===== src/rtl/pic_ack_ctrl.sv =====
// pic_ack_ctrl - CPU-side interrupt acknowledge sequencer for the PIC.
//
// Raises the CPU interrupt when the PIC asserts int_in and the CPU has
// interrupts enabled. It then runs the acknowledge pulse to the PIC and
// reads the PIC ISR over the register bus. The ISR is priority-encoded
// (bit 0 highest) into an 8-bit vector for the CPU. On end-of-interrupt
// the serviced ISR bit is written back cleared.
//
// Optional feature: define PIC_ACK_TIMEOUT_EN to abandon a request that
// the CPU has not acknowledged within TIMEOUT_CYCLES REQ cycles.
//
// Ports:
//   clk, reset    rising-edge clock, synchronous active-high reset
//   int_in        PIC int output
//   intack        acknowledge pulse to PIC (INTACK_CYCLES long)
//   pic_sel       PIC register select (00 OCR, 01 IMR, 10 IRR, 11 ISR)
//   pic_rw        1 = read, 0 = write
//   pic_oe        pic_wdata drives the PIC data bus
//   pic_wdata     write data to PIC
//   pic_rdata     read data from PIC
//   cpu_ie        CPU interrupt enable (sampled in IDLE only)
//   cpu_irq       interrupt request to CPU
//   cpu_ack       CPU acknowledge pulse
//   vector        interrupt vector, {VECTOR_BASE[7:3], idx}
//   vector_valid  vector is valid until vector_taken
//   vector_taken  CPU consumed the vector
//   eoi           CPU end-of-interrupt pulse
//   spurious      current vector is spurious (ISR read as zero)
//   busy          sequencer is not idle
//   timeout       1-cycle pulse when a request times out
module pic_ack_ctrl #(
    parameter logic [7:0]  VECTOR_BASE    = 8'h20,
    parameter int unsigned INTACK_CYCLES  = 2,
    parameter int unsigned RD_WAIT        = 1,
    parameter int unsigned TIMEOUT_CYCLES = 64
) (
    input  logic       clk,
    input  logic       reset,
    input  logic       int_in,
    output logic       intack,
    output logic [1:0] pic_sel,
    output logic       pic_rw,
    output logic       pic_oe,
    output logic [7:0] pic_wdata,
    input  logic [7:0] pic_rdata,
    input  logic       cpu_ie,
    output logic       cpu_irq,
    input  logic       cpu_ack,
    output logic [7:0] vector,
    output logic       vector_valid,
    input  logic       vector_taken,
    input  logic       eoi,
    output logic       spurious,
    output logic       busy,
    output logic       timeout
);

    typedef enum logic [2:0] {
        S_IDLE,
        S_REQ,
        S_ACK,
        S_RD,
        S_VEC,
        S_SVC,
        S_WR
    } state_t;

    state_t     state;
    logic [3:0] cnt;       // shared by ACK and RD phases
    logic [7:0] isr_snap;
    logic [2:0] isr_idx;

    // Lowest set bit of the ISR read data; none_set doubles as the
    // spurious flag and the index then defaults to 3'b111.
    logic       none_set;
    logic [2:0] low_idx;

    always_comb begin
        none_set = 1'b1;
        low_idx  = 3'b111;
        for (int unsigned i = 0; i < 8; i++) begin
            if (none_set && pic_rdata[i]) begin
                none_set = 1'b0;
                low_idx  = 3'(i);
            end
        end
    end

`ifdef PIC_ACK_TIMEOUT_EN
    localparam int unsigned TW = $clog2(TIMEOUT_CYCLES + 1);
    logic [TW-1:0] req_cnt;
`endif

    always_ff @(posedge clk) begin
        if (reset) begin
            state        <= S_IDLE;
            cnt          <= '0;
            isr_snap     <= '0;
            isr_idx      <= '0;
            cpu_irq      <= 1'b0;
            intack       <= 1'b0;
            pic_sel      <= 2'b00;
            pic_rw       <= 1'b1;
            pic_oe       <= 1'b0;
            pic_wdata    <= '0;
            vector       <= '0;
            vector_valid <= 1'b0;
            spurious     <= 1'b0;
            busy         <= 1'b0;
            timeout      <= 1'b0;
`ifdef PIC_ACK_TIMEOUT_EN
            req_cnt      <= '0;
`endif
        end else begin
            timeout <= 1'b0;
            case (state)
                S_IDLE: begin
                    if (int_in && cpu_ie) begin
                        state   <= S_REQ;
                        cpu_irq <= 1'b1;
                        busy    <= 1'b1;
                    end
                end

                S_REQ: begin
`ifdef PIC_ACK_TIMEOUT_EN
                    req_cnt <= req_cnt + 1'b1;
`endif
                    // cpu_ack has priority over a simultaneous withdrawal.
                    if (cpu_ack) begin
                        state   <= S_ACK;
                        cpu_irq <= 1'b0;
                        intack  <= 1'b1;
                        cnt     <= '0;
`ifdef PIC_ACK_TIMEOUT_EN
                        req_cnt <= '0;
`endif
                    end else if (!int_in) begin
                        state   <= S_IDLE;
                        cpu_irq <= 1'b0;
                        busy    <= 1'b0;
`ifdef PIC_ACK_TIMEOUT_EN
                        req_cnt <= '0;
                    end else if (req_cnt == TW'(TIMEOUT_CYCLES - 1)) begin
                        state   <= S_IDLE;
                        cpu_irq <= 1'b0;
                        busy    <= 1'b0;
                        timeout <= 1'b1;
                        req_cnt <= '0;
`endif
                    end
                end

                S_ACK: begin
                    if (cnt == 4'(INTACK_CYCLES - 1)) begin
                        state   <= S_RD;
                        intack  <= 1'b0;
                        pic_sel <= 2'b11;
                        pic_rw  <= 1'b1;
                        cnt     <= '0;
                    end else begin
                        cnt <= cnt + 1'b1;
                    end
                end

                S_RD: begin
                    if (cnt == 4'(RD_WAIT - 1)) begin
                        state        <= S_VEC;
                        pic_sel      <= 2'b00;
                        cnt          <= '0;
                        isr_snap     <= pic_rdata;
                        isr_idx      <= low_idx;
                        vector       <= {VECTOR_BASE[7:3], low_idx};
                        spurious     <= none_set;
                        vector_valid <= 1'b1;
                    end else begin
                        cnt <= cnt + 1'b1;
                    end
                end

                S_VEC: begin
                    if (vector_taken) begin
                        vector_valid <= 1'b0;
                        spurious     <= 1'b0;
                        if (spurious) begin
                            state <= S_IDLE;
                            busy  <= 1'b0;
                        end else begin
                            state <= S_SVC;
                        end
                    end
                end

                S_SVC: begin
                    if (eoi) begin
                        state     <= S_WR;
                        pic_sel   <= 2'b11;
                        pic_rw    <= 1'b0;
                        pic_oe    <= 1'b1;
                        pic_wdata <= isr_snap & ~(8'b1 << isr_idx);
                    end
                end

                S_WR: begin
                    state   <= S_IDLE;
                    pic_sel <= 2'b00;
                    pic_rw  <= 1'b1;
                    pic_oe  <= 1'b0;
                    busy    <= 1'b0;
                end

                default: begin
                    state   <= S_IDLE;
                    cpu_irq <= 1'b0;
                    intack  <= 1'b0;
                    pic_sel <= 2'b00;
                    pic_rw  <= 1'b1;
                    pic_oe  <= 1'b0;
                    busy    <= 1'b0;
                end
            endcase
        end
    end

endmodule


===== config.mk =====
export PLATFORM = ihp-sg13g2
export DESIGN_NAME = pic_ack_ctrl
export DESIGN_NICKNAME = d
export VERILOG_FILES = /design/src/rtl/pic_ack_ctrl.sv
export SDC_FILE = /design/constraint.sdc
export NUM_CORES = 1
export LEC_CHECK = 0
export ABC_AREA = 1
export BUFFER_PORTS_ARGS = -buffer_cell sg13g2_buf_2
export CAP_MARGIN = 20
export CORE_MARGIN = 18
export CORE_UTILIZATION = 50
export DETAILED_ROUTE_END_ITERATION = 10
export GPL_TIMING_DRIVEN = 0
export PLACE_DENSITY = 0.77
export SYNTH_ARGS = -nofsm -noshare
export SYNTH_HDL_FRONTEND = slang
export SYNTH_SLANG_ARGS = --single-unit

===== constraint.sdc =====
create_clock -name clk -period 1.02 [get_ports clk]
set_clock_uncertainty 0.05 [all_clocks]
set_input_delay 0.306 -clock clk [delete_from_list [all_inputs] [get_ports clk]]
set_output_delay 0.306 -clock clk [all_outputs]
set_load 0.02 [all_outputs]

# Yosys cells after proc, flatten, opt, wreduce, memory -nomap -nowiden
# Index checks and enable logic that the tools add are counted.
dict set report op_classes {
  n_reduce_logical 29
  bitwise_logic 8
  mux 54
  shift 1
  eq_ne 17
  addsub 1
}
# op count
set op_table {}
lappend op_table {{3-bit two-way mux} 16}
lappend op_table {{1-bit two-way mux} 22}
lappend op_table {{2-bit != test, second input constant} 9}
lappend op_table {{3-bit case mux with 6 select lines} 1}
lappend op_table {{5-bit OR reduction} 3}
lappend op_table {{4-bit two-way mux} 3}
lappend op_table {{4-bit case mux with 3 select lines} 1}
lappend op_table {{3-bit AND reduction} 4}
lappend op_table {{6-bit AND reduction} 2}
lappend op_table {{3-bit equality test, second input constant} 3}
lappend op_table {{1-bit case mux with 3 select lines} 3}
lappend op_table {{8-bit AND} 1}
lappend op_table {{1-bit logical AND} 8}
lappend op_table {{8-bit NOT} 1}
lappend op_table {{2-bit case mux with 4 select lines} 1}
lappend op_table {{2-bit AND reduction} 4}
lappend op_table {{1-bit by 3-bit left shift with 8-bit output, first input constant} 1}
lappend op_table {{3-bit by 2-bit equality test with 1-bit output, second input constant} 2}
lappend op_table {{2-bit two-way mux} 3}
lappend op_table {{1-bit NOT} 6}
lappend op_table {{1-bit case mux with 2 select lines} 3}
lappend op_table {{3-bit OR reduction} 2}
lappend op_table {{4-bit by 1-bit adder with 4-bit output, second input constant} 1}
lappend op_table {{4-bit by 1-bit equality test with 1-bit output, second input constant} 1}
lappend op_table {{other kinds (9)} 9}
dict set report word_totals {
  inputBits 15
  register_bits 39
  output_inout_bits 26
}

# Logic depth before layout (Yosys ltp)
# Gate-level depths: netlist (run 1).
dict set report logic_depth {
  depth_word 17
  mapped_depth 10
  depth_no_buf 10
}

# Worst setup path before layout (run 1)
# Ideal clock, no wire load.
dict set report synth_path {
  path_kind {reg-to-reg}
  start {register state[1]}
  end {register isr_idx[1]}
  synth_period_minus_slack_ns 1.034
  arrival_time_ns 0.858
  n_path_buf 2
  required_time_ns 0.844
  path_slack_ns -0.014
  path_stages_with_launch 9
  path_cell_list {dfrbpq_1 > buf_16 > nand2_2 > nor2_2 > inv_2 > nor2_2 > buf_8 > nand3_1 > a21oi_1}
}
dict set report synth_between {
  elab_chain_len 2
}
# element line_no
set synth_lines {}
lappend synth_lines {{start, declared} 68} ;# state_t state;
lappend synth_lines {{start signal, assigned} 96} ;# state <= S_IDLE;
lappend synth_lines {{start signal, assigned} 119} ;# state <= S_REQ;
lappend synth_lines {{start signal, assigned} 131} ;# state <= S_ACK;
lappend synth_lines {{3-bit by 2-bit equality test with 1-bit output} 116} ;# case (state)
lappend synth_lines {{2-bit AND reduction (no source line)} n/a}
lappend synth_lines {{end signal, assigned} 172} ;# isr_idx <= low_idx;
lappend synth_lines {{end, declared} 71} ;# logic [2:0] isr_idx;
# Every way passes these cells.
# A chain may end at the register's enable or synchronous reset.

# Worst setup path after layout (run 1)
dict set report layout_path {
  start {register state[1]}
  end {register state[1]}
}
dict set report layout_between {
  elab_chain_len 3
  word_cells_on_any_way 14
}
# element line_no
set layout_lines {}
lappend layout_lines {{3-bit by 1-bit equality test with 1-bit output, or another cell as far along} 116}
lappend layout_lines {{3-bit != test (no source line) or 2-bit != test (tied branches)} n/a}
lappend layout_lines {{6-bit AND reduction (no source line)} n/a}
# Parallel ways exist; a longest one is shown, timed or not.

==> results of run 1 <==
power groups by stage:
stage / logic, W / registers, W / clock network (W)
6_report: 0.00256 / 0.00235 / 0.000661
5_1_grt: 0.00276 / 0.00237 / 0.000735
4_1_cts: 0.00201 / 0.00232 / 0.000678
3_5_place_dp: 0.00165 / 0.00234 / 0
3_3_place_gp: 0.00159 / 0.00233 / 0
2_1_floorplan: 0.00120 / 0.00238 / 0
flip-flops by register name, summed over array words and instances (netlist names), 2 cells and up:
register / count
pic_wdata: 8
isr_snap: 8
isr_idx: 2
state: 3
cnt: 4
vector: 2
cell type report:
type,instances,share of cell area [%]
Clock buffer,9,2.48
Sequential cell,35,32.7
Multi-Input combinational cell,174,31.7
Timing Repair Buffer,86,20.5
Buffer,10,2.13
Tie cell,40,5.50
Clock inverter,5,0.516
Inverter,33,4.50
layer usage:
metal | part of all wire [%] | routed length (microns) | track usage [%]
Metal4 | 7.1 | 599 | 0.0985
Metal5 | 0.15 | 13 | 0
Metal3 | 38 | 3230 | 11.0
Metal2 | 55 | 4650 | 21.5
cell families after synthesis:
logic type / after synthesis / synth area share [%]
AO/OA/AOI/OAI: 52 / 13.3
XOR/XNOR: 1 / 0.402
buffers and inverters: 46 / 11.4
flip-flops: 35 / 47.5
other: 2 / 0.402
AND/OR/NAND/NOR: 121 / 27.0
timing repair:
action                     CTS  global route
resized for setup           53            56
pin swaps                   17            30
gates cloned                 0             0
hold buffers                 0             0
setup endpoints to repair   36            35
setup buffers               33            17
metrics by stage:
| stage | util (%) | cell area [sq um] |
|---|---|---|
| final | 75.1 | 5280 |
| after CTS | 69.5 | 4880 |
| after detailed placement | 60.7 | 4260 |
| after floorplan | - | 3890 |
| after global placement | 59.8 | 4200 |
| after global routing | 75.1 | 5280 |
cell usage in the layout (no fill, tap or decap), types with 3 or more instances in the layout:
master,count
o21ai_1,21
buf_2,47
nand2_1,28
nor2b_1,5
dfrbpq_2,6
inv_1,28
dfrbpq_1,29
tiehi,35
nor3_2,4
nor2_1,22
nor2_2,18
inv_8,3
nand2_2,18
a21oi_1,18
tielo,5
buf_1,32
a21oi_2,11
buf_16,7
nand3_1,17
buf_8,8
buf_4,11
inv_2,5
worst paths after layout:
check,end,cells after the start,from,slack (ns)
hold reg to reg,busy,2,busy,0.25
setup reg to reg,state[1],10,state[1],-0.15
setup / recovery,state[1],10,state[1],-0.15
hold / removal,cpu_irq,2,reset,0.20
==> results.toml, run 1 <==
[run_status]
status = "finished with violations"
violations = "setup timing"

[detailed_routing]
totalWireLength_microns = 8490
first_pass_iters = 4
drc = 0
via_per_inst = 5.33
drt_iter0_markers = 170
vias = 2090
drtAntennaViolNets = 0
wl_per_cell_microns = 21.7

[clock_tree]
cts_tree = "built"
h-tree-depth = 3
clk_path_buf_depth = 2
numCtsBuffers = 9
clk_pin_slew_worst_paths_ns = 0.04
numClockSinks = 35
cts-root-buf = "buf_4"
insertion_delay_ns = 0.23

[worst_setup_path]
max_stage_delay_ns = 0.21
crit_slowest_cell = "dfrbpq_2"
endpoint_kind = "flop"
crit_type = "reg2reg"
worst_ep_arrival_time_ns = 1.22
critPathLaunchType = "flop"
required_ns = 1.07
critPathMaxFanout = 6
crit_chain = "buf_16 > buf_16 > inv_8 > buf_1 > nand3_1 > buf_2 > nor2b_1 > nand3_1 > nand2_1 > nor2_1"
worst_path_dominant_cell_family = "simple AND/OR/NAND/NOR gates"
cp_num_buf_inv = 5

[power_and_ir_drop]
sw_frac_of_total_pct = 32.3
p_seq_share_pct = 42.1
power_frac_comb_pct = 46.0
power_density_nw_per_um2 = 1060
p_int_w = 0.00377
leakagePower_nw = 152
ir_worst_vdd_mv = 10.3
total_power_w = 0.00557
power_switching_w = 0.00180
clockPowerShare_pct = 11.9

[synth]
synthCells = 257
ys_types = 26
ys_ff_latch = 35
syn_area_per_cell_sq_um = 14.0
yosysMostFrequentCell = "nand2_1"
ys_top_cells_by_count = "44 x nand2_1, 36 x nor2_1, 35 x dfrbpq_1"
synth_area_leaders = "dfrbpq_1 48%, nand2_1 8.8%, a21oi_1 7.3%"
synth_largest_area_cell = "dfrbpq_1"
synth.top_cell.area_share_pct = 47.5
synth_ff_type = "dfrbpq_1"
synth_warnings = 1
seq_area_frac_synth_pct = 47.5
netlist_area_sq_um = 3610

[layout]
fillerInstances = 310
area_growth_syn_to_layout_pct = 46.2
drive_above_1_share_pct = 36.2
instances_no_fill = 392
final_nets = 404
multi_input_area_sq_um = 1670
seq_area_sq_um = 1730
antenna_cells = 0

[floorplan]
die_h_microns = 121
start_util_pct = 51.4
rows = 22
dieArea_sq_um = 14600
die_w_microns = 121
io_pins = 41
coreArea_sq_um = 7030
n_tap_cell = 0

[timing]
drv_fanout = 0
fin_crit_sh_pct = 115
rsz0062_at_grt = "true"
tightestPinTransition_ns = 0.212
timing.fmax_ghz = 0.853
fin_crit_ns = 1.17
report.final.slew_viol_count = 0
holdWs_ns = 0.204
maxSlewHeadroom_pct = 91.6
worst_slack_ns = -0.152
hold_viol = 0
setup_tns_ns = -2.70
setup_violations = 34

[placed_design]
hpwl_microns = 5420
routabilityCongestion = 0.503
numPlacedInstances = 338
pre_cts_ws_ns = -0.642
io_buffers = 34

[grt]
grt_antenna_before_repair = 0
grt_use_total_pct = 7.83
grt_pass1_vias = 2029
grt_max_degree = 9
grt_pass1_wl_microns = 12300
grt.overflow.total = 0

[flow_run]
max_cap_viol_count = 0

[hold_path]
holdCritPathClass = "in2reg"
Power figures use the tool's default switching activity.
==> run 2, diff against run 1 <==
- RECOVER_POWER: unset -> 50
==> run 2 against run 1 <==
Compared with the run above: first-iteration DRC count is 4.7% higher; critical endpoint unchanged; sequential share of layout area increased by 0.11 points; total power down 0.21%; register-to-register slack barely moved; the run still ends with setup timing unresolved; cell area down 0.34%.
==> results.toml, run 2 (synthesis results as in run 1) <==
[run_status]
violations = "setup timing"
status = "finished with violations"

[hold_path]
min_path_cells = 2
holdPathEnd = "cpu_irq"
holdCritPathClass = "in2reg"
worstHoldStart = "reset"

[worst_setup_path]
critPathLaunchType = "flop"
ff2ff_setup_slack_ns = -0.15
rr_worst_depth = 10
endpoint_kind = "flop"
required_ns = 1.07
crit_type = "reg2reg"
r2r-end = "state[1]"
critPathLaunch = "state[1]"
r2r-start = "state[1]"
worst_ep_arrival_time_ns = 1.22
critPathMaxFanout = 6

[placed_design]
hpwl_microns = 5420
routabilityCongestion = 0.503
io_buffers = 34

[timing]
tightestPinTransition_ns = 0.212
holdWs_ns = 0.203
worst_slack_ns = -0.149
maxSlewHeadroom_pct = 91.5
hold_viol = 0
fin_crit_ns = 1.17
timing.fmax_ghz = 0.855
drv_fanout = 0
rsz0062_at_grt = "true"
fin_crit_sh_pct = 115
setup_violations = 34
report.final.slew_viol_count = 0

[floorplan]
n_tap_cell = 0
rows = 22
coreArea_sq_um = 7030
die_h_microns = 121
die_w_microns = 121
start_util_pct = 51.4
dieArea_sq_um = 14600
io_pins = 41

[clock_tree]
clk_pin_slew_worst_paths_ns = 0.04
numClockSinks = 35
cts-root-buf = "buf_4"
clk_path_buf_depth = 2
numCtsBuffers = 9
h-tree-depth = 3
cts_tree = "built"
insertion_delay_ns = 0.23

[grt]
use_metal2_pct = 21.5
grt_util_metal3_pct = 11.0
metal4_usage_pct = 0.0985
grt_antenna_before_repair = 0
grt_pass1_wl_microns = 12300
grt.overflow.total = 0
busiest_layer = "Metal2"
grt_max_degree = 9
grt_use_total_pct = 7.83
grt_pass1_vias = 2029

[layout]
drive_above_1_share_pct = 33.7
mostFrequentLayoutCells = "42 x buf_1, 37 x buf_2, 35 x tiehi"
top_regs = "isr_snap (8), pic_wdata (8), cnt (4)"
final_nets = 404
antenna_cells = 0
area_growth_syn_to_layout_pct = 45.7
final_common_cell = "buf_1"
final_util_pct = 74.8

[power_and_ir_drop]
p_int_w = 0.00376
power_switching_w = 0.00180
sw_frac_of_total_pct = 32.3
ir_worst_vdd_mv = 10.3
total_power_w = 0.00556
clockPowerShare_pct = 11.9
leakagePower_nw = 152
power_density_nw_per_um2 = 1060
p_seq_share_pct = 42.2
power_frac_comb_pct = 45.9

[flow_run]
max_cap_viol_count = 0

[detailed_routing]
via_per_inst = 5.35
drtAntennaViolNets = 0
drc = 0
wl_per_cell_microns = 21.7
totalWireLength_microns = 8490
vias = 2096
first_pass_iters = 4
drt_iter0_markers = 178
==> run 2: worst max-delay path by stage <==
stage                            end  slack, ns
after floorplan           isr_idx[1]      0.004
after global placement      state[1]      -0.17
after detailed placement  isr_idx[1]      -0.64
after CTS                 isr_idx[0]      -0.07
after global routing        state[1]      -0.22
final                       state[1]      -0.15
==> run 2: per-layer routing <==
layer   routed length (microns)  up-vias
Metal1                        -     1075
Metal3                     3250      100
Metal4                      614        0
Metal2                     4630      921
Metal5                        0        -
==> run 2: final cells by class <==
type | instances | area [sq um]
Tie cell | 40 | 290
Multi-Input combinational cell | 174 | 1670
Timing Repair Buffer | 86 | 1060
Clock inverter | 5 | 27.2
Buffer | 10 | 112
Sequential cell | 35 | 1730
Inverter | 33 | 238
Fill cell | 313 | 1770
Clock buffer | 9 | 131
==> run 2: timing repair <==
| action | in CTS | in global routing |
|---|---|---|
| setup buffers | 33 | 17 |
| pin swaps | 17 | 30 |
| endpoints found under the setup margin | 36 | 35 |
| resized for setup | 53 | 56 |
| hold buffers | 0 | 0 |
==> run 2: critical path, stage by stage, from the launching register on <==
cell and delay, ns:
dfrbpq_2 0.21, buf_16 0.08, buf_16 0.07, inv_8 0.03, buf_1 0.06, nand3_1 0.16, buf_2 0.14, nor2b_1 0.07
nand3_1 0.04, nand2_1 0.05, nor2_1 0.07
==> run 2: power by group through the flow <==
stage / logic, W / clock network, W / registers [W]
after floorplan: 0.00120 / 0 / 0.00238
after global placement: 0.00159 / 0 / 0.00233
after detailed placement: 0.00165 / 0 / 0.00234
after CTS: 0.00201 / 0.000678 / 0.00232
after global routing: 0.00274 / 0.000735 / 0.00237
final: 0.00255 / 0.000662 / 0.00234
==> run 2: metrics by stage <==
| step | std cells | setup WS [ns] | instance area (sq um) | TNS [ns] |
|---|---|---|---|---|
| 6_report | 392 | -0.149 | 5260 | -2.78 |
| 3_5_place_dp | 338 | -0.642 | 4260 | -13.10 |
| 5_1_grt | 392 | -0.217 | 5260 | -4.39 |
| 4_1_cts | 383 | -0.0708 | 4880 | -1.04 |
| 2_1_floorplan | 295 | 0.00428 | 3890 | 0 |
| 3_3_place_gp | 329 | -0.174 | 4200 | -2.81 |
